==> config.mk <==
export PLATFORM = ihp-sg13g2
export DESIGN_NAME = event_readout_sequencer
export DESIGN_NICKNAME = d
export VERILOG_FILES = /design/src/rtl/event_readout_sequencer.sv
export SDC_FILE = /design/constraint.sdc
export NUM_CORES = 1
export LEC_CHECK = 0
export BUFFER_PORTS_ARGS = -buffer_cell sg13g2_buf_2
export CORE_MARGIN = 22
export CORE_UTILIZATION = 53
export CTS_CLUSTER_DIAMETER = 60
export DETAILED_ROUTE_END_ITERATION = 16
export PLACE_DENSITY_LB_ADDON = 0.25
export SYNTH_ARGS = -nofsm -noshare
export SYNTH_HDL_FRONTEND = slang
export SYNTH_SLANG_ARGS = --single-unit
export TNS_END_PERCENT = 30
==> constraint.sdc <==
create_clock -name clk100_i -period 3.87 [get_ports clk100_i]
set_input_delay 0.387 -clock clk100_i [delete_from_list [all_inputs] [get_ports clk100_i]]
set_output_delay 0.387 -clock clk100_i [all_outputs]
set_load 0.01 [all_outputs]
==> src/rtl/event_readout_sequencer.sv <==
// Trigger-to-FIFO sequencer for one drift-tube event: capture window, then header,
// per-tube words and trailer written with full-stall retry, then a tube clear pulse.
module event_readout_sequencer #(
  parameter int NUM_TUBES  = 32,
  parameter int WINDOW     = 256,
  parameter int CLR_CYCLES = 11,
  parameter bit SKIP_ZERO  = 1'b0
) (
  input  logic                   clk100_i,
  input  logic                   rst_n_i,
  input  logic                   trig_i,
  input  logic [NUM_TUBES*8-1:0] tube_data_i,
  input  logic                   fifo_full_i,
  output logic                   capture_en_o,
  output logic                   tube_clr_o,
  output logic [15:0]            fifo_din_o,
  output logic                   fifo_wr_en_o,
  output logic                   busy_o,
  output logic [7:0]             evt_cnt_o,
  output logic [7:0]             drop_cnt_o
);

  localparam int CMAX = (WINDOW > CLR_CYCLES) ? WINDOW : CLR_CYCLES;
  localparam int CW   = $clog2(CMAX + 1);

  typedef enum logic [2:0] {
    S_IDLE,
    S_WINDOW,
    S_HEADER,
    S_TUBES,
    S_TRAILER,
    S_CLEAR
  } state_t;

  state_t          state_q, state_d;
  logic [CW-1:0]   cnt_q, cnt_d;
  logic [7:0]      idx_q, idx_d;
  logic            trig_q;
  logic [7:0]      evt_q, evt_d;
  logic [7:0]      drop_q, drop_d;
  logic [15:0]     din_q, din_d;
  logic            wr_q, wr_d;
  logic            trig_edge;
  logic [7:0]      tube_byte;
  logic            advance;

  assign trig_edge = trig_i & ~trig_q;

  always_comb begin
    tube_byte = 8'd0;
    for (int i = 0; i < NUM_TUBES; i++) begin
      if (idx_q == 8'(i)) tube_byte = tube_data_i[8*i +: 8];
    end
  end

  always_ff @(posedge clk100_i or negedge rst_n_i) begin
    if (!rst_n_i) begin
      state_q <= S_IDLE;
      cnt_q   <= '0;
      idx_q   <= 8'd0;
      trig_q  <= 1'b0;
      evt_q   <= 8'd0;
      drop_q  <= 8'd0;
      din_q   <= 16'd0;
      wr_q    <= 1'b0;
    end else begin
      state_q <= state_d;
      cnt_q   <= cnt_d;
      idx_q   <= idx_d;
      trig_q  <= trig_i;
      evt_q   <= evt_d;
      drop_q  <= drop_d;
      din_q   <= din_d;
      wr_q    <= wr_d;
    end
  end

  always_comb begin
    state_d = state_q;
    cnt_d   = cnt_q;
    idx_d   = idx_q;
    evt_d   = evt_q;
    drop_d  = drop_q;
    din_d   = din_q;
    wr_d    = 1'b0;
    advance = 1'b0;

    // Includes an edge on the final CLEAR cycle: the event ends, the trigger is lost.
    if (trig_edge && (state_q != S_IDLE) && (drop_q != 8'hFF)) drop_d = drop_q + 8'd1;

    case (state_q)
      S_IDLE: begin
        if (trig_edge) begin
          state_d = S_WINDOW;
          cnt_d   = '0;
        end
      end
      S_WINDOW: begin
        if (cnt_q == CW'(WINDOW - 1)) state_d = S_HEADER;
        else                          cnt_d   = cnt_q + 1'b1;
      end
      S_HEADER: begin
        if (!fifo_full_i) begin
          wr_d    = 1'b1;
          din_d   = {8'hA5, evt_q};
          idx_d   = 8'd0;
          state_d = S_TUBES;
        end
      end
      S_TUBES: begin
        if (SKIP_ZERO && (tube_byte == 8'd0)) begin
          advance = 1'b1;
        end else if (!fifo_full_i) begin
          wr_d    = 1'b1;
          din_d   = {tube_byte, idx_q};
          advance = 1'b1;
        end
        if (advance) begin
          if (idx_q == 8'(NUM_TUBES - 1)) state_d = S_TRAILER;
          else                            idx_d   = idx_q + 8'd1;
        end
      end
      S_TRAILER: begin
        if (!fifo_full_i) begin
          wr_d    = 1'b1;
          din_d   = 16'hFFFF;
          evt_d   = evt_q + 8'd1;
          cnt_d   = '0;
          state_d = S_CLEAR;
        end
      end
      S_CLEAR: begin
        if (cnt_q == CW'(CLR_CYCLES - 1)) state_d = S_IDLE;
        else                              cnt_d   = cnt_q + 1'b1;
      end
      default: state_d = S_IDLE;
    endcase
  end

  assign capture_en_o = (state_q == S_WINDOW);
  assign tube_clr_o   = (state_q == S_CLEAR);
  assign busy_o       = (state_q != S_IDLE);
  assign fifo_din_o   = din_q;
  assign fifo_wr_en_o = wr_q;
  assign evt_cnt_o    = evt_q;
  assign drop_cnt_o   = drop_q;

endmodule

# --- After elaboration in Yosys (flattened, before gate mapping) ---
# Cells that the tools add are included.
totals:
  reg_bits: 54
  inputBits: 260
  out_inout_bits: 36
  elab_cells: 135
classes:
  addsub: 4
  eq_ne: 50
  muxes: 56
  n_bitwise: 3
  reduce_logical: 14
op_table:
  columns: ["operator", "n"]
  rows:
  - ["$mux W8", 35]
  - ["$eq A8 B5 Y1 const B", 16]
  - ["$eq A8 B4 Y1 const B", 8]
  - ["$mux W16", 3]
  - ["$pmux W16 S3", 1]
  - ["$mux W9", 4]
  - ["$pmux W9 S4", 1]
  - ["$eq A8 B3 Y1 const B", 4]
  - ["$add A8 B1 Y8 const B", 3]
  - ["$mux W3", 7]
  - ["$ne A2 B2 Y1 const B", 9]
  - ["$pmux W3 S6", 1]
  - ["$eq A8 B2 Y1 const B", 2]
  - ["$pmux W8 S2", 1]
  - ["$add A9 B1 Y9 const B", 1]
  - ["$eq A9 B4 Y1 const B", 1]
  - ["$eq A9 B8 Y1 const B", 1]
  - ["$eq A8 B1 Y1 const B", 1]
  - ["$logic_not A8 Y1", 1]
  - ["$ne A8 B8 Y1 const B", 1]
  - ["$reduce_and A4 Y1", 2]
  - ["$reduce_and A7 Y1", 1]
  - ["$eq A3 B2 Y1 const B", 2]
  - ["$eq A3 B3 Y1 const B", 2]
  - ["other kinds (13)", 19]

# --- Longest topological paths before layout ---
# Gate-level depths: netlist (run 1).
depth:
  word_depth: 35
  ltp_mapped: 10
  mapped_depth_nobuf: 7

# --- Least setup slack after synthesis (run 1) ---
# Ideal clock, no wire load.
synth_timing:
  path_type: "input-to-reg"
  start: "input fifo_full_i"
  end: "register evt_q[7] (netlist: evt_cnt_o[7])"
  setup_ps: 123
  arrival_ps: 1272
  required_time_ps: 3747
  path_slack_ps: 2474
  path_stages: 7
  n_path_buf: 1
  path_cell_list: "buf_1 -> inv_1 -> and3_1 -> nand4_1 -> nor2_1 -> nand4_1 -> xnor2_1"
synth_via:
  elab_chain_cells: 2
synth_rtl:
  columns: ["item", "line", "rtl"]
  rows:
  - ["start: declaration", "13", "input logic fifo_full_i,"]
  - ["$not A1 Y1 (no line)", null, null]
  - ["$reduce_and A2 Y1 (no line)", null, null]
  - ["end signal: assignment", "71", "evt_q <= evt_d;"]
  - ["end: declaration", "39", "logic [7:0] evt_q, evt_d;"]
# Every way passes these cells.
# A chain may end at the register's enable or synchronous reset.

# --- Worst setup path in the final report (run 1) ---
layout_timing:
  start: "register idx_q[1]"
  end: "register din_q[10] (netlist: fifo_din_o[10])"
layout_via:
  elab_chain_cells: 35
  elab_cells_between_ends: 66
  classes_between: "eq/ne: 31; mux: 34; reduce/logical: 1"
layout_rtl:
  columns: ["item", "line", "rtl"]
  rows:
  - ["start: declaration", "37", "logic [7:0] idx_q, idx_d;"]
  - ["start signal: assignment", "69", "idx_q <= idx_d;"]
  - ["$logic_not A8 Y1", "52", "if (idx_q == 8'(i)) tube_byte = tube_data_i[8*i +: 8];"]
  - ["$mux W8 (31 in a row)", "52", null]
  - ["$mux W8 *", "52", null]
  - ["$mux W16 *", "113", "end else if (!fifo_full_i) begin"]
  - ["$pmux W16 S3 *", "91", "case (state_q)"]
  - ["end signal: assignment", "73", "din_q <= din_d;"]
  - ["end: declaration", "41", "logic [15:0] din_q, din_d;"]
# Mark *: on every way between the ends. The rest lies on a longest branch, timed or not. The select of a mux whose other input is x is not followed.

==> results of run 1 <==
[stage by stage]
step	utilization (%)	power [mW]
2_1_floorplan	-	1.025
3_3_place_gp	69.58	1.170
3_5_place_dp	69.58	1.177
4_1_cts	70.41	1.372
5_1_grt	70.41	1.425
6_report	70.41	1.366
[state kept, by name, summed over array words and instances (netlist names)]
signal,cells
fifo_din_o,16
cnt_q,9
drop_cnt_o,8
evt_cnt_o,8
idx_q,8
state_q,3
fifo_wr_en_o,1
trig_q,1
[power by group through the flow]
stage	Sequential (mW)	Combinational, mW	Clock (mW)
global placement	0.898	0.272	0
CTS	0.890	0.279	0.203
finish	0.890	0.278	0.198
floorplan	0.893	0.132	0
global route	0.898	0.306	0.221
detailed placement	0.901	0.277	0
[worst max-delay path: cells and delay by family (launching register included)]
kind | cells | cell delay, ns
simple gates | 2 | 0.54
flops | 1 | 0.20
buf+inv | 4 | 0.79
compound gates | 3 | 0.36
[per-layer routing]
| layer | part of all wire [%] | global-route usage, % | vias to the layer above |
|---|---|---|---|
| Metal1 | - | - | 3234 |
| Metal2 | 45 | 33.61 | 3085 |
| Metal3 | 47 | 23.12 | 406 |
| Metal4 | 7.3 | 0.6256 | 22 |
| Metal5 | 0.83 | 0.2263 | - |
[final cells by class]
| type | count | area [um2] |
|---|---|---|
| sequential | 54 | 2645 |
| clock buffer | 9 | 130.6 |
| clock inverter | 2 | 10.89 |
| multi-input combinational | 546 | 5830 |
| inverter | 33 | 179.6 |
| timing repair buffer | 366 | 3192 |
| fill | 898 | 5039 |
[kinds of logic (layout without fill, tap and decap cells)]
logic type      Yosys count  after routing  share of synthesized area [%]
simple gates            281            281                          27.85
compound gates          213            213                          23.93
buf+inv                 101            410                          9.251
flops                    54             54                          28.34
mux                      38             38                          8.454
xor+xnor                 14             14                          2.177
[layout by cell type, fill, tap and decap left out, drive strengths merged]
master,n
a21o,10
a21oi,50
a221oi,25
a22oi,70
and2,24
and3,7
and4,2
buf,375
dfrbpq,54
inv,35
mux2,33
mux4,5
nand2,44
nand2b,35
nand3,57
nand3b,9
nand4,15
nor2,34
nor2b,13
nor3,15
nor4,16
o21ai,58
or2,6
or3,1
or4,3
xnor2,10
xor2,4
[worst paths after layout]
check / start / endpoint / slack, ns / depth (start not counted)
max in group asynchronous: rst_n_i / drop_cnt_o[5]$_DFFE_PN0P_ / 2.78 / 4
max: idx_q[1]$_DFFE_PN0P_ / fifo_din_o[10]$_DFFE_PN0P_ / 1.84 / 9
min reg2reg: evt_cnt_o[3]$_DFFE_PN0P_ / evt_cnt_o[3]$_DFFE_PN0P_ / 0.30 / 1
min: trig_i / trig_q$_DFF_PN0_ / 0.25 / 1
max reg2reg: idx_q[1]$_DFFE_PN0P_ / fifo_din_o[10]$_DFFE_PN0P_ / 1.84 / 9
min in group asynchronous: rst_n_i / cnt_q[3]$_DFFE_PN0P_ / 0.35 / 1
==> run_results.csv, run 1 <==
group,metric,value,unit
power,vdd_drop_max,2077,uV
worst_setup_path,cp-end-kind,"register",
routing,viasPerCell,6.680,
floorplanning,ios,296,
place,postPlaceCellArea,11850,um2
worst_setup_path,critPathSlowestCell,"nor4_1",
place,portBuffers,295,
synthesis,yosys_register_bits,54,
grt,antenna_found_initial,0,
worst_setup_path,start_kind,"register",
sta,clock_skew,0.007507,ns
floorplanning,fp.dieH,176.7,um
sta,hold_viol,0,
clock_tree,clkSlewWorstSetupHoldPaths,0.05,ns
clock_tree,clkSinkCount,54,
synthesis,syn_area_per_cell,13.32,um2
worst_setup_path,arrival,2.14,ns
grt,grt_pass1_vias,6554,
sta,fin_crit,2.028,ns
synthesis,synthCells,701,
floorplanning,start_util,54.85,%
grt,grtUsageTotal,14.09,%
layout,drive_above_1_share,31.09,%
grt,overflow,0,
worst_setup_path,crit_path_cell_trace,"buf_1 > buf_1 > nor4_1 > buf_1 > buf_1 > a21oi_1 > a221oi_1 > nor4_1 > a22oi_1",
layout,final_cells,1010,
place,hpwlAfterDp,29.42,mm
power,swShare,20.76,%
routing,wl_metal4,2.482,mm
clock_tree,clockBufferDepth,2,
sta,setup_slack,1.842,ns
sta,maxSlewHeadroom,80.74,%
worst_setup_path,critical_path_class,"register to register",
clock_tree,holdBufCountCts,0,
worst_setup_path,slowest_delay,0.44,ns
place,place_ws,1.933,ns
grt,grt_pass1_wl,48.55,mm
sta,fmax,493.2,MHz
routing,metal2Wirelength,15.44,mm
routing,wire_per_inst,33.80,um
sta,fanout_violations,0,
worst_setup_path,worst_ep_required_time,3.98,ns
clock_tree,ctsResizeCount,0,
routing,first_pass_iters,5,
power,pwr-share-seq,65.1,%
floorplanning,die_w,176.7,um
sta,final.setup.tns,0,ns
clock_tree,numCtsBuffers,9,
clock_tree,clock_latency,0.24,ns
synthesis,ys.flop_type,"dfrbpq_1",
synthesis,synth_warnings,1,
floorplanning,dieArea,31240,um2
sta,finalHoldWorstSlack,0.2461,ns
power,internal_power,1.082,mW
grt,grt_max_degree,9,
routing,wl_metal3,15.93,mm
routing,drt_iter0_drc,619,
sta,finalSetupViolations,0,
synthesis,syn-num-nets,961,
synthesis,synth_top_cell_area_share,28.34,%
layout,syn2layout_area_growth,28.37,%
routing,vias,6747,
synthesis,synthDistinctLibCells,35,
run,max-cap-violations,0,
worst_setup_path,cp_max_fo,8,
sta,slew_violations,0,
layout,n_antenna_cell,0,
routing,drc,0,
routing,routed_wl,34.14,mm
synthesis,yosysMostFrequentCell,"a22oi_1",
layout,final_nets,1270,
power,p_leak,375.5,nW
run_status,status,"completed",
sta,rsz0062_at_grt,"no",
clock_tree,root_buffer,"buf_4",
clock_tree,htreeDepth,3,
layout,final_cell_area,11990,um2
worst_setup_path,path_common_cell,"buf_1",
routing,ant_nets,0,
synthesis,yosysTopAreaCell,"dfrbpq_1",
power,p_clk_share,14.5,%
clock_tree,cts_tree,"built",
synthesis,syn_area,9339,um2
synthesis,synthTopCellsByCount,"a22oi_1, o21ai_1, nand3_1",
power,pwr-share-comb,20.3,%
floorplanning,core,17030,um2
clock_tree,postCtsSetupBuffers,0,
floorplanning,taps,0,
synthesis,yosysSeqAreaShare,28.34,%
sta,worst_pin_slew,0.4828,ns
sta,min_period_over_period,52.40,%
min_path,min_path_type,"input pin to register",
place,gp_congestion,0.6516,
power,p_per_area,114.0,nW/um2
floorplanning,rows,34,
place,post-place-cells,999,
power,p_sw,0.2836,mW
synthesis,ys_top_cells_by_area,"dfrbpq_1, a22oi_1, mux2_1",
No activity file was read; power rests on OpenSTA's default activity.
==> run 2, diff against run 1 <==
CORE_UTILIZATION = 49   (was 53)
clock period = 2.1 ns   (was 3.87 ns; I/O delays follow)
==> run 2 against run 1 <==
Compared with the run above:
- first-iteration DRC count decreased by 0.97%
- via count is 1.3% higher
- routed wire length rose by 2.7%
- cell area increased by 0.83%
- critical endpoint is now fifo_din_o[13]$_DFFE_PN0P_
- clock-buffer cell count stayed put
- sequential power rose by 84%
- critical path type unchanged
- power is 85% higher
- core utilization is 5.9 points lower
- global-route usage is 0.36 points lower
==> run_results.csv, run 2 (synthesis gave the netlist of run 1 again) <==
group,metric,value,unit
routing,wire_per_inst,34.26,um
layout,layout_common_cells,"buf_2, buf_1, a22oi_1",
sta,fmax,556.7,MHz
place,post-place-cells,1012,
grt,grt_pass1_vias,6618,
floorplanning,die_w,182.1,um
layout,mostFrequentLayoutCell,"buf_2",
clock_tree,clock_latency,0.23,ns
routing,drt_iter0_drc,613,
place,hpwlAfterDp,30.12,mm
sta,clock_skew,0.004356,ns
layout,fill_cells,1069,
sta,fanout_violations,0,
clock_tree,clkSinkCount,54,
place,gp_congestion,0.6680,
routing,viasPerCell,6.683,
floorplanning,taps,0,
sta,finalSetupViolations,0,
sta,rsz0062_at_grt,"no",
worst_setup_path,cp_max_fo,8,
worst_setup_path,cp-end-kind,"register",
worst_setup_path,critical_path_class,"register to register",
clock_tree,clkSlewWorstSetupHoldPaths,0.05,ns
floorplanning,rows,36,
sta,fin_crit,1.796,ns
worst_setup_path,start_kind,"register",
sta,hold_viol,0,
run_status,status,"completed",
grt,antenna_found_initial,0,
layout,drive_above_1_share,30.99,%
layout,largest_register_ffs,16,
worst_setup_path,worst_ep_required_time,2.21,ns
power,p_leak,473.0,nW
sta,min_period_over_period,85.54,%
floorplanning,ios,296,
floorplanning,core,18750,um2
sta,maxSlewHeadroom,83.10,%
floorplanning,fp.dieH,182.1,um
routing,first_pass_iters,4,
layout,multi_input_area,5830,um2
clock_tree,root_buffer,"buf_4",
clock_tree,postCtsSetupBuffers,0,
grt,overflow,0,
layout,final_cells,1023,
sta,worst_pin_slew,0.4237,ns
run,max-cap-violations,0,
floorplanning,start_util,49.82,%
routing,routed_wl,35.05,mm
clock_tree,cts_tree,"built",
worst_setup_path,arrival,1.91,ns
routing,vias,6837,
grt,grt_pass1_wl,50.08,mm
clock_tree,numCtsBuffers,9,
grt,grt_max_degree,9,
layout,syn2layout_area_growth,29.43,%
grt,grtUsageTotal,13.73,%
clock_tree,holdBufCountCts,0,
clock_tree,clockBufferDepth,2,
sta,final.setup.tns,0,ns
sta,slew_violations,0,
layout,final_nets,1283,
layout,ff_latch_area,2645,um2
floorplanning,dieArea,33140,um2
routing,drc,0,
routing,ant_nets,0,
min_path,min_path_type,"input pin to register",
power,p_per_area,209.1,nW/um2
clock_tree,htreeDepth,3,
layout,n_antenna_cell,0,
power,vdd_drop_max,3736,uV
clock_tree,ctsResizeCount,0,
place,portBuffers,295,
## run 2: cell types whose count changed in the layout (fill, tap and decap cells not counted)
cell and delta:
buf_1 +10, buf_2 +3
## run 2: area by class of cell
cell class,count,area share (%)
multi-input combinational,546,48.23
clock buffer,9,1.081
inverter,33,1.486
sequential,54,21.89
timing repair buffer,379,27.23
clock inverter,2,0.09006
## run 2: per-layer routing
| metal | vias up | global-route usage [%] | routed length (um) |
|---|---|---|---|
| Metal1 | 3261 | - | - |
| Metal3 | 446 | 22.68 | 16560 |
| Metal5 | - | 0 | 132 |
| Metal2 | 3111 | 32.93 | 15560 |
| Metal4 | 19 | 0.5022 | 2805 |
## run 2: power by group
part           total (mW)  switching (mW)  internal [mW]
registers            1.64          0.0938           1.55
logic               0.509           0.222          0.286
clock network       0.378           0.216          0.161
## run 2: final timing paths
kind / to / slack [ns] / from / cells after the start
min: trig_q$_DFF_PN0_ / 0.07 / trig_i / 1
max in group asynchronous: cnt_q[8]$_DFFE_PN0P_ / 1.34 / rst_n_i / 3
max: fifo_din_o[13]$_DFFE_PN0P_ / 0.30 / idx_q[0]$_DFFE_PN0P_ / 8
max reg2reg: fifo_din_o[13]$_DFFE_PN0P_ / 0.30 / idx_q[0]$_DFFE_PN0P_ / 8
min reg2reg: drop_cnt_o[5]$_DFFE_PN0P_ / 0.29 / drop_cnt_o[5]$_DFFE_PN0P_ / 1
min in group asynchronous: cnt_q[1]$_DFFE_PN0P_ / 0.23 / rst_n_i / 1
## run 2: worst max-delay path, stage by stage, from the launching register on
cell and delay [ns]:
dfrbpq_1 0.26, buf_1 0.15, buf_1 0.13, nor4_1 0.39, buf_1 0.23, a221oi_1 0.11
nor4_1 0.20, nor4_1 0.11, a22oi_1 0.08
## run 2: stage by stage
stage / util (%) / hold slack (ns) / total power, mW / worst slack [ns] / area (um2)
after global placement: 63.72 / 0.2796 / 2.160 / 0.4019 / 11950
after floorplan: - / 0.2422 / 1.889 / 0.8427 / 9339
after global routing: 64.48 / 0.03571 / 2.639 / 0.2334 / 12090
final: 64.48 / 0.06678 / 2.527 / 0.3037 / 12090
after detailed placement: 63.72 / 0.2844 / 2.168 / 0.3915 / 11950
after CTS: 64.48 / 0.05248 / 2.541 / 0.3795 / 12090
